==> src/rtl/fifo_pkg.sv <==
// rtl/fifo_pkg.sv - shared state encodings for the FIFO controller family
package fifo_pkg;

  // Occupancy state of the sequencer; the full/empty flags decode directly from it
  typedef enum logic [1:0] {
    ST_EMPTY  = 2'd0,
    ST_ACTIVE = 2'd1,
    ST_FULL   = 2'd2
  } fifo_state_e;

endpackage

==> src/rtl/fifo_ptr.sv <==
// rtl/fifo_ptr.sv - wrap-bit pointer counter used for the FIFO write and read sides
module fifo_ptr #(
  parameter int FIFO_DEPTH_BIT = 4
) (
  input  logic                    clk,
  input  logic                    rst_n,
  input  logic                    inc,
  output logic [FIFO_DEPTH_BIT:0] ptr
);

  localparam logic [FIFO_DEPTH_BIT:0] PTR_ONE = (FIFO_DEPTH_BIT + 1)'(1);

  logic [FIFO_DEPTH_BIT:0] ptr_q;
  logic [FIFO_DEPTH_BIT:0] ptr_d;

  // Advance by one per accepted op; binary rollover wraps 2*DEPTH-1 back to 0
  always_comb begin
    ptr_d = ptr_q;
    if (inc) begin
      ptr_d = ptr_q + PTR_ONE;
    end
  end

  // Pointer register, cleared on reset
  always_ff @(posedge clk or negedge rst_n) begin
    if (!rst_n) begin
      ptr_q <= '0;
    end else begin
      ptr_q <= ptr_d;
    end
  end

  assign ptr = ptr_q;

endmodule

==> src/rtl/fifo_sync_ctrl.sv <==
// rtl/fifo_sync_ctrl.sv - single-clock FIFO sequencer for a dual-port RAM; FIFO_ALMOST_FLAGS_EN adds almost_full/almost_empty
module fifo_sync_ctrl
  import fifo_pkg::*;
#(
  parameter int FIFO_DEPTH     = 16,
  parameter int FIFO_DEPTH_BIT = 4
`ifdef FIFO_ALMOST_FLAGS_EN
  ,
  parameter int AFULL_TH       = 12,
  parameter int AEMPTY_TH      = 2
`endif
) (
  input  logic                    clk,
  input  logic                    rst_n,
  input  logic                    push,
  input  logic                    pop,
  input  logic                    err_clr,
  output logic                    w_en,
  output logic                    r_en,
  output logic [FIFO_DEPTH_BIT-1:0] write_addr,
  output logic [FIFO_DEPTH_BIT-1:0] read_addr,
  output logic                    flag_full,
  output logic                    flag_empty,
  output logic [FIFO_DEPTH_BIT:0] fifo_count,
  output logic                    rd_valid,
  output logic                    overflow,
  output logic                    underflow
`ifdef FIFO_ALMOST_FLAGS_EN
  ,
  output logic                    almost_full,
  output logic                    almost_empty
`endif
);

  localparam logic [FIFO_DEPTH_BIT:0] CNT_ONE   = (FIFO_DEPTH_BIT + 1)'(1);
  localparam logic [FIFO_DEPTH_BIT:0] CNT_LAST  = (FIFO_DEPTH_BIT + 1)'(FIFO_DEPTH - 1);
`ifdef FIFO_ALMOST_FLAGS_EN
  localparam logic [FIFO_DEPTH_BIT:0] CNT_AFULL = (FIFO_DEPTH_BIT + 1)'(AFULL_TH);
  localparam logic [FIFO_DEPTH_BIT:0] CNT_AEMPT = (FIFO_DEPTH_BIT + 1)'(AEMPTY_TH);
  logic almost_full_q, almost_full_d;
  logic almost_empty_q, almost_empty_d;
`endif

  fifo_state_e             state_q, state_d;
  logic [FIFO_DEPTH_BIT:0] count_q, count_d;
  logic                    rd_valid_q, rd_valid_d;
  logic                    overflow_q, overflow_d;
  logic                    underflow_q, underflow_d;
  logic [FIFO_DEPTH_BIT:0] wr_ptr, rd_ptr;
  logic                    push_ok, pop_ok;

  assign flag_full  = (state_q == ST_FULL);
  assign flag_empty = (state_q == ST_EMPTY);

  // A push into a full FIFO is still accepted when a pop frees a slot in the same cycle;
  // a pop on empty is never accepted, so there is no write-to-read bypass
  assign push_ok = push & (~flag_full | pop);
  assign pop_ok  = pop & ~flag_empty;

  fifo_ptr #(.FIFO_DEPTH_BIT(FIFO_DEPTH_BIT)) u_wr_ptr (
    .clk  (clk),
    .rst_n(rst_n),
    .inc  (push_ok),
    .ptr  (wr_ptr)
  );

  fifo_ptr #(.FIFO_DEPTH_BIT(FIFO_DEPTH_BIT)) u_rd_ptr (
    .clk  (clk),
    .rst_n(rst_n),
    .inc  (pop_ok),
    .ptr  (rd_ptr)
  );

  // Next occupancy, state, strobes and sticky errors; an error set beats err_clr
  always_comb begin
    state_d = state_q;
    case (state_q)
      ST_EMPTY: begin
        if (push_ok) state_d = ST_ACTIVE;
      end
      ST_ACTIVE: begin
        if (push_ok && !pop_ok && count_q == CNT_LAST) begin
          state_d = ST_FULL;
        end else if (pop_ok && !push_ok && count_q == CNT_ONE) begin
          state_d = ST_EMPTY;
        end
      end
      ST_FULL: begin
        if (pop_ok && !push_ok) state_d = ST_ACTIVE;
      end
      default: state_d = ST_EMPTY;
    endcase

    count_d = count_q;
    if (push_ok && !pop_ok) begin
      count_d = count_q + CNT_ONE;
    end else if (pop_ok && !push_ok) begin
      count_d = count_q - CNT_ONE;
    end

    rd_valid_d = pop_ok;

    overflow_d = overflow_q;
    if (push && !push_ok) begin
      overflow_d = 1'b1;
    end else if (err_clr) begin
      overflow_d = 1'b0;
    end

    underflow_d = underflow_q;
    if (pop && flag_empty) begin
      underflow_d = 1'b1;
    end else if (err_clr) begin
      underflow_d = 1'b0;
    end

`ifdef FIFO_ALMOST_FLAGS_EN
    almost_full_d  = (count_d >= CNT_AFULL);
    almost_empty_d = (count_d <= CNT_AEMPT);
`endif
  end

  // Controller registers; reset discards all contents and returns to EMPTY
  always_ff @(posedge clk or negedge rst_n) begin
    if (!rst_n) begin
      state_q        <= ST_EMPTY;
      count_q        <= '0;
      rd_valid_q     <= 1'b0;
      overflow_q     <= 1'b0;
      underflow_q    <= 1'b0;
`ifdef FIFO_ALMOST_FLAGS_EN
      almost_full_q  <= 1'b0;
      almost_empty_q <= 1'b1;
`endif
    end else begin
      state_q        <= state_d;
      count_q        <= count_d;
      rd_valid_q     <= rd_valid_d;
      overflow_q     <= overflow_d;
      underflow_q    <= underflow_d;
`ifdef FIFO_ALMOST_FLAGS_EN
      almost_full_q  <= almost_full_d;
      almost_empty_q <= almost_empty_d;
`endif
    end
  end

  // Occupancy must always equal the modular distance between the two pointers
  assert property (@(posedge clk) disable iff (!rst_n) count_q == wr_ptr - rd_ptr);

  assign w_en       = push_ok;
  assign r_en       = pop_ok;
  assign write_addr = wr_ptr[FIFO_DEPTH_BIT-1:0];
  assign read_addr  = rd_ptr[FIFO_DEPTH_BIT-1:0];
  assign fifo_count = count_q;
  assign rd_valid   = rd_valid_q;
  assign overflow   = overflow_q;
  assign underflow  = underflow_q;
`ifdef FIFO_ALMOST_FLAGS_EN
  assign almost_full  = almost_full_q;
  assign almost_empty = almost_empty_q;
`endif

endmodule

==> config.mk <==
export PLATFORM = ihp-sg13g2
export DESIGN_NAME = fifo_sync_ctrl
export DESIGN_NICKNAME = d
export VERILOG_FILES = /design/src/rtl/fifo_pkg.sv /design/src/rtl/fifo_ptr.sv /design/src/rtl/fifo_sync_ctrl.sv
export SDC_FILE = /design/constraint.sdc
export NUM_CORES = 1
export LEC_CHECK = 0
export CAP_MARGIN = 20
export CORE_AREA = 18 18 81 84
export CTS_BUF_LIST = sg13g2_buf_4 sg13g2_buf_8
export DETAILED_ROUTE_END_ITERATION = 6
export DIE_AREA = 0 0 99 102
export DONT_BUFFER_PORTS = 1
export PLACE_DENSITY = 0.62
export SYNTH_ARGS = -nofsm -noshare
export SYNTH_HDL_FRONTEND = slang
export SYNTH_SLANG_ARGS = --single-unit
export TNS_END_PERCENT = 20
==> constraint.sdc <==
create_clock -name clk -period 1.3 [get_ports clk]
set_clock_uncertainty 0.1 [all_clocks]
set_input_delay 0.13 -clock clk [delete_from_list [all_inputs] [get_ports clk]]
set_output_delay 0.13 -clock clk [all_outputs]
set_load 0.05 [all_outputs]
==> results.ini, run 1 <==
[global_route]
grt_antenna_before_repair=0
grt_max_degree=19
grt_first_pass_wirelength_um=4200
grt_overflow=0
grt_pass1_vias=662
grt_use_total_pct=3.91

[detailed_routing]
via_per_inst=5.81
wl_per_cell_um=24.4
detail-route-antenna-nets=0
drtIter0Drc=27
dr_wl_metal3_um=1280
wl_metal4_um=10
metal2_length_um=1320
vias=622
drt-total-wl_um=2610
drc=0
drt_first_pass_iters=2

[place]
port_buffers=0
place_congestion=0.484
post-place-cells=92
place_ws_ns=0.213
postPlaceCellArea_mm2=0.00163
place_hpwl_um=1900

[die]
nWellTaps=0
coreArea_mm2=0.00401
start_util_pct=39.0
boundaryPins=25
die_y_um=102
rows=17
fp.dieArea_mm2=0.0101
dieWidth_um=99

[setup_path]
cp_cell_sequence=inv_1 -> nand2_2 -> inv_2 -> a21oi_2 -> buf_1
cp_slowest_cell=buf_1
critPathLaunch=state_q[0]
rr_startpoint=underflow
cp_max_fo=5
path_class=reg2out
worst-path-buf-inv=3
startpoint_type=flip-flop
crit_family=buffers and inverters
cp.required_ns=1.07
critPathArrivalTime_ns=0.95
end_kind=primary output
crit_path_max_incr_delay_ns=0.24

[finish]
final_cells=107
nets=112
final_cell_area_mm2=0.00180
area_growth_pct=15.3
diodes=0
drive_gt1_share_pct=10.3

[sta]
setup_tns_ns=0
period_needed_ns=1.18
worst_pin_slew_ns=0.264
hold_viol=0
timing.fmax_mhz=845
setup_ws_ns=0.117
drv_fanout=0
rsz0062_at_grt=no
final_max_slew_viol_count=0
setup_viol=0
period_share_pct=91.0
slew_headroom_pct=89.5

[logic_synthesis]
post_synth.cell_area_avg_um2=19.5
synth_area_mm2=0.00156
yosysTopAreaCell=dfrbpq_1
ys_ff_latch=18
netlist_top_cells_area=dfrbpq_1 56%, xnor2_1 11%, a22oi_1 3.5%
synth_cells=80
ys_seq_area_share_pct=56.5
yosysWarningCount=1
synth_top_area_share_pct=56.5
syn-num-nets=85
yosys.cell_types.count=26

[power_and_ir_drop]
pwr-share-clk_pct=12.4
leakagePower_nw=146
power_frac_seq_pct=59.9
internal-power_mw=1.39
p_sw_share_pct=35.8
combPwrFrac_pct=27.7
vdd_drop_max_uv=4980
power_switching_mw=0.778
cellPowerDensity_mw_per_mm2=1200

[status]
outcome=complete, no violations

[cts]
clk_pin_slew_ns=0.04
numCtsBuffers=5
cts_num_sinks=18
insertion_delay_ns=0.18
cts.path.max_buffers=2
post_cts_resize_count=0
cts-root-buf=buf_4
cts_tree=done
htreeDepth=2

[job]
cap_violations=0

[min_path]
min_path_type=in2reg
hp-start=err_clr

==> what timing repair did <==
action	4_1_cts	5_1_grt
hold buffers	3	0
endpoints found under the setup margin	0	1
hold endpoints to repair	20	0
setup buffers	0	3
==> layer usage <==
metal	up-vias	part of all wire (%)	track usage [%]
Metal5	-	0	0
Metal3	4	49	6.58
Metal1	341	-	-
Metal2	277	51	9.31
Metal4	0	0.38	0
==> through the flow <==
| step | power [mW] | utilization [%] | hold WS [ns] |
|---|---|---|---|
| floorplan | 1.76 | - | 0.127 |
| global placement | 1.89 | 40.7 | 0.136 |
| detailed placement | 1.90 | 40.7 | 0.136 |
| CTS | 2.20 | 44.0 | 0.000312 |
| global route | 2.28 | 44.9 | 0.00338 |
| finish | 2.17 | 44.9 | 0.00588 |
==> cells in the final DEF (no fill, tap or decap), drive strengths merged, types with 2 or more instances in the layout <==
cell type     n
inv          11
xnor2        12
a21o          2
nand2         4
buf          23
nor2          6
o21ai         3
a22oi         5
nand4         4
dfrbpq       18
dlygate4sd3   3
nor3          3
mux2          2
nand3         2
==> worst reg2reg max path, stage by stage, from the launching register on <==
cell and delay (ns):
dfrbpq_1 0.33, a22oi_1 0.12, dlygate4sd3_1 0.40, inv_1 0.03
==> power by group through the flow <==
stage          logic (mW)  registers [mW]  clock network, mW
2_1_floorplan       0.244            1.51                  0
3_3_place_gp        0.585            1.31                  0
3_5_place_dp        0.588            1.32                  0
4_1_cts             0.609            1.31              0.279
5_1_grt             0.653            1.33              0.301
6_report            0.602            1.30              0.269
==> synthesized netlist by cell type <==
library cell,count
nor4_2,1
nor2_1,6
a21o_1,2
xor2_1,1
nand2b_1,1
mux2_2,1
nand3_1,2
a22oi_1,5
a21oi_2,1
inv_1,8
and2_1,1
dfrbpq_1,18
nor3_2,1
nor2b_1,1
nand2_2,1
and4_1,1
xnor2_1,12
buf_8,1
nand4_1,4
nor3_1,2
nand2_1,3
or2_1,1
inv_2,1
o21ai_1,3
mux2_1,1
and3_1,1
==> final timing paths <==
check	to	slack, ns	depth (start not counted)
hold reg to reg	u_wr_ptr.ptr[1]	0.21	1
setup / recovery	w_en	0.12	5
min in group asynchronous	u_wr_ptr.ptr[3]	0.40	1
hold / removal	overflow	0.006	2
max in group asynchronous	overflow	0.41	2
setup reg to reg	underflow	0.22	3
==> state kept, by name, summed over array words and instances, names as in the netlist <==
signal / cells
overflow: 1
underflow: 1
u_rd_ptr.ptr: 4
rd_valid: 1
state_q: 2
u_wr_ptr.ptr: 4
fifo_count: 5
==> logic make-up (layout without fill, tap and decap cells) <==
| group | after synthesis | count (layout) | share of synthesized area [%] |
|---|---|---|---|
| flip-flops | 18 | 18 | 56.5 |
| AND/OR/NAND/NOR | 26 | 26 | 16.5 |
| buffers and inverters | 10 | 37 | 4.76 |
| XOR/XNOR | 13 | 13 | 12.1 |
| multiplexers | 2 | 2 | 2.44 |
| AO/OA/AOI/OAI | 11 | 11 | 7.77 |
==> area by class of cell <==
class,count,area (um^2)
clock buffer,5,72.6
clock inverter,2,10.9
fill,239,2210
inverter,9,50.8
multi-input combinational,52,606
sequential,18,882
timing repair buffer,21,180
No activity file was read; power rests on OpenSTA's default activity.
==> run 2: changes to the inputs <==
--- a/config.mk
+++ b/config.mk
@@ -12,6 +12,7 @@
 export DIE_AREA = 0 0 99 102
 export DONT_BUFFER_PORTS = 1
 export PLACE_DENSITY = 0.62
+export REMOVE_ABC_BUFFERS = 1
 export SYNTH_ARGS = -nofsm -noshare
 export SYNTH_HDL_FRONTEND = slang
 export SYNTH_SLANG_ARGS = --single-unit
==> run 2 against run 1 <==
Net effect: register-to-register slack better by 0.02 ns; wire length about the same; highest routed layer is now Metal3; die area did not move; fmax shrank 0.30%; design area shrank 1.2%; power down 0.23%; critical path type unchanged; non-clock buffer count shrank 3; largest power group unchanged.
==> results.ini, run 2 (synthesized netlist as in run 1, its figures left out) <==
[place]
port_buffers=0  ; unchanged
post-place-cells=91  ; -1.1%
place_congestion=0.467  ; -3.5%
place_hpwl_um=1890  ; -0.85%
place_ws_ns=0.200  ; -0.0128 ns

[finish]
final_common_cell=dfrbpq_1
drive_gt1_share_pct=10.6  ; +0.30 points
layout_common_cells=18 x dfrbpq_1, 15 x buf_1, 12 x xnor2_1
utilization_pct=44.4  ; -0.54 points
final_cells=104  ; -2.8%
diodes=0  ; unchanged
area_growth_pct=13.9
nets=109  ; -2.7%
largest_reg_flops=5  ; unchanged

[global_route]
grt_max_degree=19  ; unchanged
grt_overflow=0  ; unchanged
grt_pass1_vias=677  ; +2.3%
grt_antenna_before_repair=0  ; unchanged
grt_first_pass_wirelength_um=4310  ; +2.7%
grt_use_total_pct=4.08  ; +0.17 points

[die]
rows=17  ; unchanged
coreArea_mm2=0.00401  ; unchanged
nWellTaps=0  ; unchanged
fp.dieArea_mm2=0.0101  ; unchanged
dieWidth_um=99  ; unchanged
start_util_pct=39.0  ; unchanged
die_y_um=102  ; unchanged
boundaryPins=25  ; unchanged

[cts]
insertion_delay_ns=0.19  ; about the same
numCtsBuffers=5  ; unchanged
cts.path.max_buffers=2  ; unchanged
cts_num_sinks=18  ; unchanged
cts-root-buf=buf_4
post_cts_resize_count=0  ; unchanged
cts_tree=done
clk_pin_slew_ns=0.04  ; about the same
htreeDepth=2  ; unchanged

[power_and_ir_drop]
vdd_drop_max_uv=7020  ; +41%
leakagePower_nw=149  ; +1.7%
cellPowerDensity_mw_per_mm2=1220  ; +0.99%

[status]
outcome=complete, no violations

[sta]
slew_headroom_pct=88.7  ; -0.74 points
setup_tns_ns=0  ; unchanged
hold_viol=0  ; unchanged
drv_fanout=0  ; unchanged
timing.fmax_mhz=843  ; -0.30%
worst_pin_slew_ns=0.283  ; +0.0185 ns
setup_viol=0  ; unchanged
setup_ws_ns=0.113  ; -0.00360 ns
period_needed_ns=1.19  ; +0.00360 ns
whs_ns=0.00432  ; -0.00156 ns
period_share_pct=91.3  ; +0.28 points
final_max_slew_viol_count=0  ; unchanged
rsz0062_at_grt=no

[setup_path]
startpoint_type=flip-flop
worst-path-buf-inv=3  ; unchanged
path_class=reg2out
critPathArrivalTime_ns=0.96  ; about the same
crit_family=buffers and inverters
cp_slowest_cell=buf_1
cp.required_ns=1.07  ; about the same
crit_path_max_incr_delay_ns=0.24  ; about the same
end_kind=primary output
cp_max_fo=5  ; unchanged
cp_cell_sequence=inv_1 -> nand2_2 -> inv_2 -> a21oi_2 -> buf_1

[detailed_routing]
wl_per_cell_um=25.0  ; +2.8%
drtIter0Drc=51  ; +89%
drt_first_pass_iters=2  ; unchanged
detail-route-antenna-nets=0  ; unchanged
drc=0  ; unchanged
metal2_length_um=1370  ; +4.2%
via_per_inst=5.87  ; +0.90%
wl_metal4_um=0  ; -100%
vias=610  ; -1.9%
dr_wl_metal3_um=1230  ; -3.5%
drt-total-wl_um=2610  ; about the same

[job]
cap_violations=0  ; unchanged

[min_path]
min_path_type=in2reg

run 2: worst paths after layout:
check	start	end	slack (ns)	cells past startpoint
hold / removal	pop	rd_valid	0.004	2
min in group asynchronous	rst_n	u_wr_ptr.ptr[2]	0.41	1
setup / recovery	state_q[0]	w_en	0.11	5
max in group asynchronous	rst_n	u_wr_ptr.ptr[1]	0.41	2
hold reg to reg	u_wr_ptr.ptr[0]	u_wr_ptr.ptr[0]	0.21	1
setup reg to reg	state_q[1]	fifo_count[4]	0.24	5
run 2: routing by layer:
metal | up-vias | part of all wire [%] | track usage [%]
Metal5 | - | 0 | 0
Metal3 | 0 | 47 | 6.43
Metal4 | 0 | 0 | 0
Metal1 | 333 | - | -
Metal2 | 277 | 53 | 10.2
run 2: report_power, final:
group	switching, mW	internal (mW)	total, mW
logic	0.368	0.191	0.559
clock network	0.127	0.146	0.273
registers	0.286	1.05	1.33
run 2: what timing repair did:
action	4_1_cts	5_1_grt
hold buffers	2	1
endpoints found under the hold margin	20	2
setup buffers	1	0
endpoints found under the setup margin	1	0
run 2: layout make-up:
| cell class | instances | area (um^2) |
|---|---|---|
| inverter | 9 | 50.8 |
| sequential | 18 | 882 |
| clock inverter | 2 | 10.9 |
| multi-input combinational | 52 | 606 |
| clock buffer | 5 | 72.6 |
| fill | 240 | 2230 |
| timing repair buffer | 18 | 158 |
run 2: metrics by stage:
stage	instance area [um^2]	power (mW)
6_report	1780	2.17
5_1_grt	1780	2.30
4_1_cts	1750	2.19
3_5_place_dp	1630	1.90
3_3_place_gp	1630	1.89
2_1_floorplan	1540	1.75
==> run 3: changes to the inputs <==
--- a/config.mk
+++ b/config.mk
@@ -12,6 +12,7 @@
 export DIE_AREA = 0 0 99 102
 export DONT_BUFFER_PORTS = 1
 export PLACE_DENSITY = 0.62
+export RECOVER_POWER = 100
 export REMOVE_ABC_BUFFERS = 1
 export SYNTH_ARGS = -nofsm -noshare
 export SYNTH_HDL_FRONTEND = slang
==> run 3 against run 2 <==
Net effect: flip-flop and latch count did not move; worst setup slack improved by 0.0038 ns; count of clock-buffer cells in the layout did not move; largest cell class unchanged; critical endpoint unchanged.
==> results.ini, run 3 (synthesized netlist as in run 1, its figures left out) <==
[cts]
htreeDepth=2  ; unchanged
post_cts_resize_count=0  ; unchanged
cts_tree=done
cts.path.max_buffers=2  ; unchanged
numCtsBuffers=5  ; unchanged
insertion_delay_ns=0.19  ; about the same
cts_num_sinks=18  ; unchanged
clk_pin_slew_ns=0.04  ; about the same
cts-root-buf=buf_4

[sta]
setup_tns_ns=0  ; unchanged
worst_pin_slew_ns=0.283  ; +0.000146 ns
drv_fanout=0  ; unchanged
period_needed_ns=1.18  ; -0.00380 ns
final_max_slew_viol_count=0  ; unchanged
timing.fmax_mhz=845  ; +0.32%
period_share_pct=91.0  ; -0.29 points
slew_headroom_pct=88.7  ; about the same
setup_viol=0  ; unchanged
hold_viol=0  ; unchanged
rsz0062_at_grt=no

[power_and_ir_drop]
power_switching_mw=0.778  ; -0.47%
leakagePower_nw=149  ; +0.40%
p_sw_share_pct=36.0  ; -0.092 points
vdd_drop_max_uv=7020  ; about the same
internal-power_mw=1.38  ; about the same
power_frac_seq_pct=61.7  ; about the same
cellPowerDensity_mw_per_mm2=1230  ; +0.81%
combPwrFrac_pct=25.7  ; about the same
pwr-share-clk_pct=12.6  ; about the same

[finish]
n_fill_cell=243  ; +1.3%
largest_reg_flops=5  ; unchanged
layout_common_cells=18 x dfrbpq_1, 15 x buf_1, 12 x xnor2_1
multiInputGateArea_um2=588  ; -3.0%
seqCellArea_um2=882  ; unchanged
drive_gt1_share_pct=8.65  ; -1.9 points
utilization_pct=43.9  ; -0.45 points
area_growth_pct=12.8
nets=109  ; unchanged
final_common_cell=dfrbpq_1
diodes=0  ; unchanged

[place]
place_congestion=0.467  ; unchanged
place_hpwl_um=1890  ; unchanged
port_buffers=0  ; unchanged

[global_route]
grt_max_degree=19  ; unchanged
grt_pass1_vias=677  ; unchanged
grt_antenna_before_repair=0  ; unchanged
grt_overflow=0  ; unchanged
grt_first_pass_wirelength_um=4310  ; unchanged
grt_use_total_pct=4.08  ; unchanged

[setup_path]
cp_cell_sequence=inv_1 -> nand2_2 -> inv_2 -> a21oi_2 -> buf_1
cp.required_ns=1.07  ; about the same
critPathArrivalTime_ns=0.95  ; about the same
critPathLaunch=state_q[0]
crit_path_max_incr_delay_ns=0.24  ; about the same
r2r_slack_ns=0.20  ; -0.04 ns
rr_startpoint=state_q[1]
cp_slowest_cell=buf_1
cp_max_fo=5  ; unchanged
startpoint_type=flip-flop
reg2reg_depth=5  ; unchanged
path_class=reg2out
r2r-end=fifo_count[4]
end_kind=primary output

[detailed_routing]
via_per_inst=5.85  ; -0.33%
dr_wl_metal3_um=1240  ; +0.41%
drtIter0Drc=38  ; -25%
metal2_length_um=1380  ; +0.22%
drt_first_pass_iters=4  ; +2
detail-route-antenna-nets=0  ; unchanged
wl_metal4_um=0  ; unchanged
drc=0  ; unchanged
vias=608  ; -0.33%
top_layer_used=Metal3
wl_per_cell_um=25.1  ; +0.35%
drt-total-wl_um=2610  ; +0.35%

[die]
boundaryPins=25  ; unchanged
dieWidth_um=99  ; unchanged
nWellTaps=0  ; unchanged
start_util_pct=39.0  ; unchanged
rows=17  ; unchanged
coreArea_mm2=0.00401  ; unchanged
die_y_um=102  ; unchanged
fp.dieArea_mm2=0.0101  ; unchanged

[min_path]
min_path_cells=2  ; unchanged
hp-start=pop
hold_end=rd_valid
min_path_type=in2reg

[status]
outcome=complete, no violations

[job]
cap_violations=0  ; unchanged

## run 3: routing by layer
layer	vias up	GRT usage, %
Metal1	333	-
Metal2	275	10.2
Metal3	0	6.43
Metal4	0	0
Metal5	-	0
## run 3: how the worst max path moves through the flow
stage | endpoint | slack, ns | cells after the start
detailed placement | r_en | 0.20 | 3
global placement | r_en | 0.26 | 3
finish | w_en | 0.12 | 5
CTS | w_en | 0.1 | 5
global route | w_en | 0.01 | 5
floorplan | u_wr_ptr.ptr[3] | 0.11 | 6
## run 3: layout make-up
class / instances / share of cell area, %
sequential: 18 / 50.1
inverter: 9 / 2.88
clock buffer: 5 / 4.12
multi-input combinational: 52 / 33.4
timing repair buffer: 18 / 8.96
clock inverter: 2 / 0.618
## run 3: through the flow
step | hold slack [ns] | worst slack [ns] | instance area, um^2 | std cells | power [mW]
3_3_place_gp | 0.133 | 0.259 | 1630 | 91 | 1.89
6_report | 0.00410 | 0.117 | 1760 | 104 | 2.16
5_1_grt | 0.00137 | 0.0105 | 1760 | 104 | 2.29
3_5_place_dp | 0.134 | 0.200 | 1630 | 91 | 1.90
2_1_floorplan | 0.127 | 0.106 | 1540 | 79 | 1.75
4_1_cts | 0.00326 | 0.0961 | 1750 | 101 | 2.19
## run 3: repair_timing
action                                  4_1_cts  5_1_grt
endpoints found under the hold margin        20        2
hold buffers                                  2        1
endpoints found under the setup margin        1        0
setup buffers                                 1        0
## run 3: critical path: cells and delay by family (launching register included)
| kind | cells | cell delay, ns |
|---|---|---|
| simple gates | 1 | 0.06 |
| flops | 1 | 0.21 |
| buf+inv | 3 | 0.37 |
| compound gates | 1 | 0.12 |
## run 3: power groups by stage
stage                     logic, mW  registers, mW  clock network, mW
after global routing          0.611           1.36              0.317
after floorplan               0.239           1.51                  0
final                         0.555           1.33              0.273
after global placement        0.549           1.34                  0
after detailed placement      0.551           1.35                  0
after CTS                     0.568           1.34              0.282
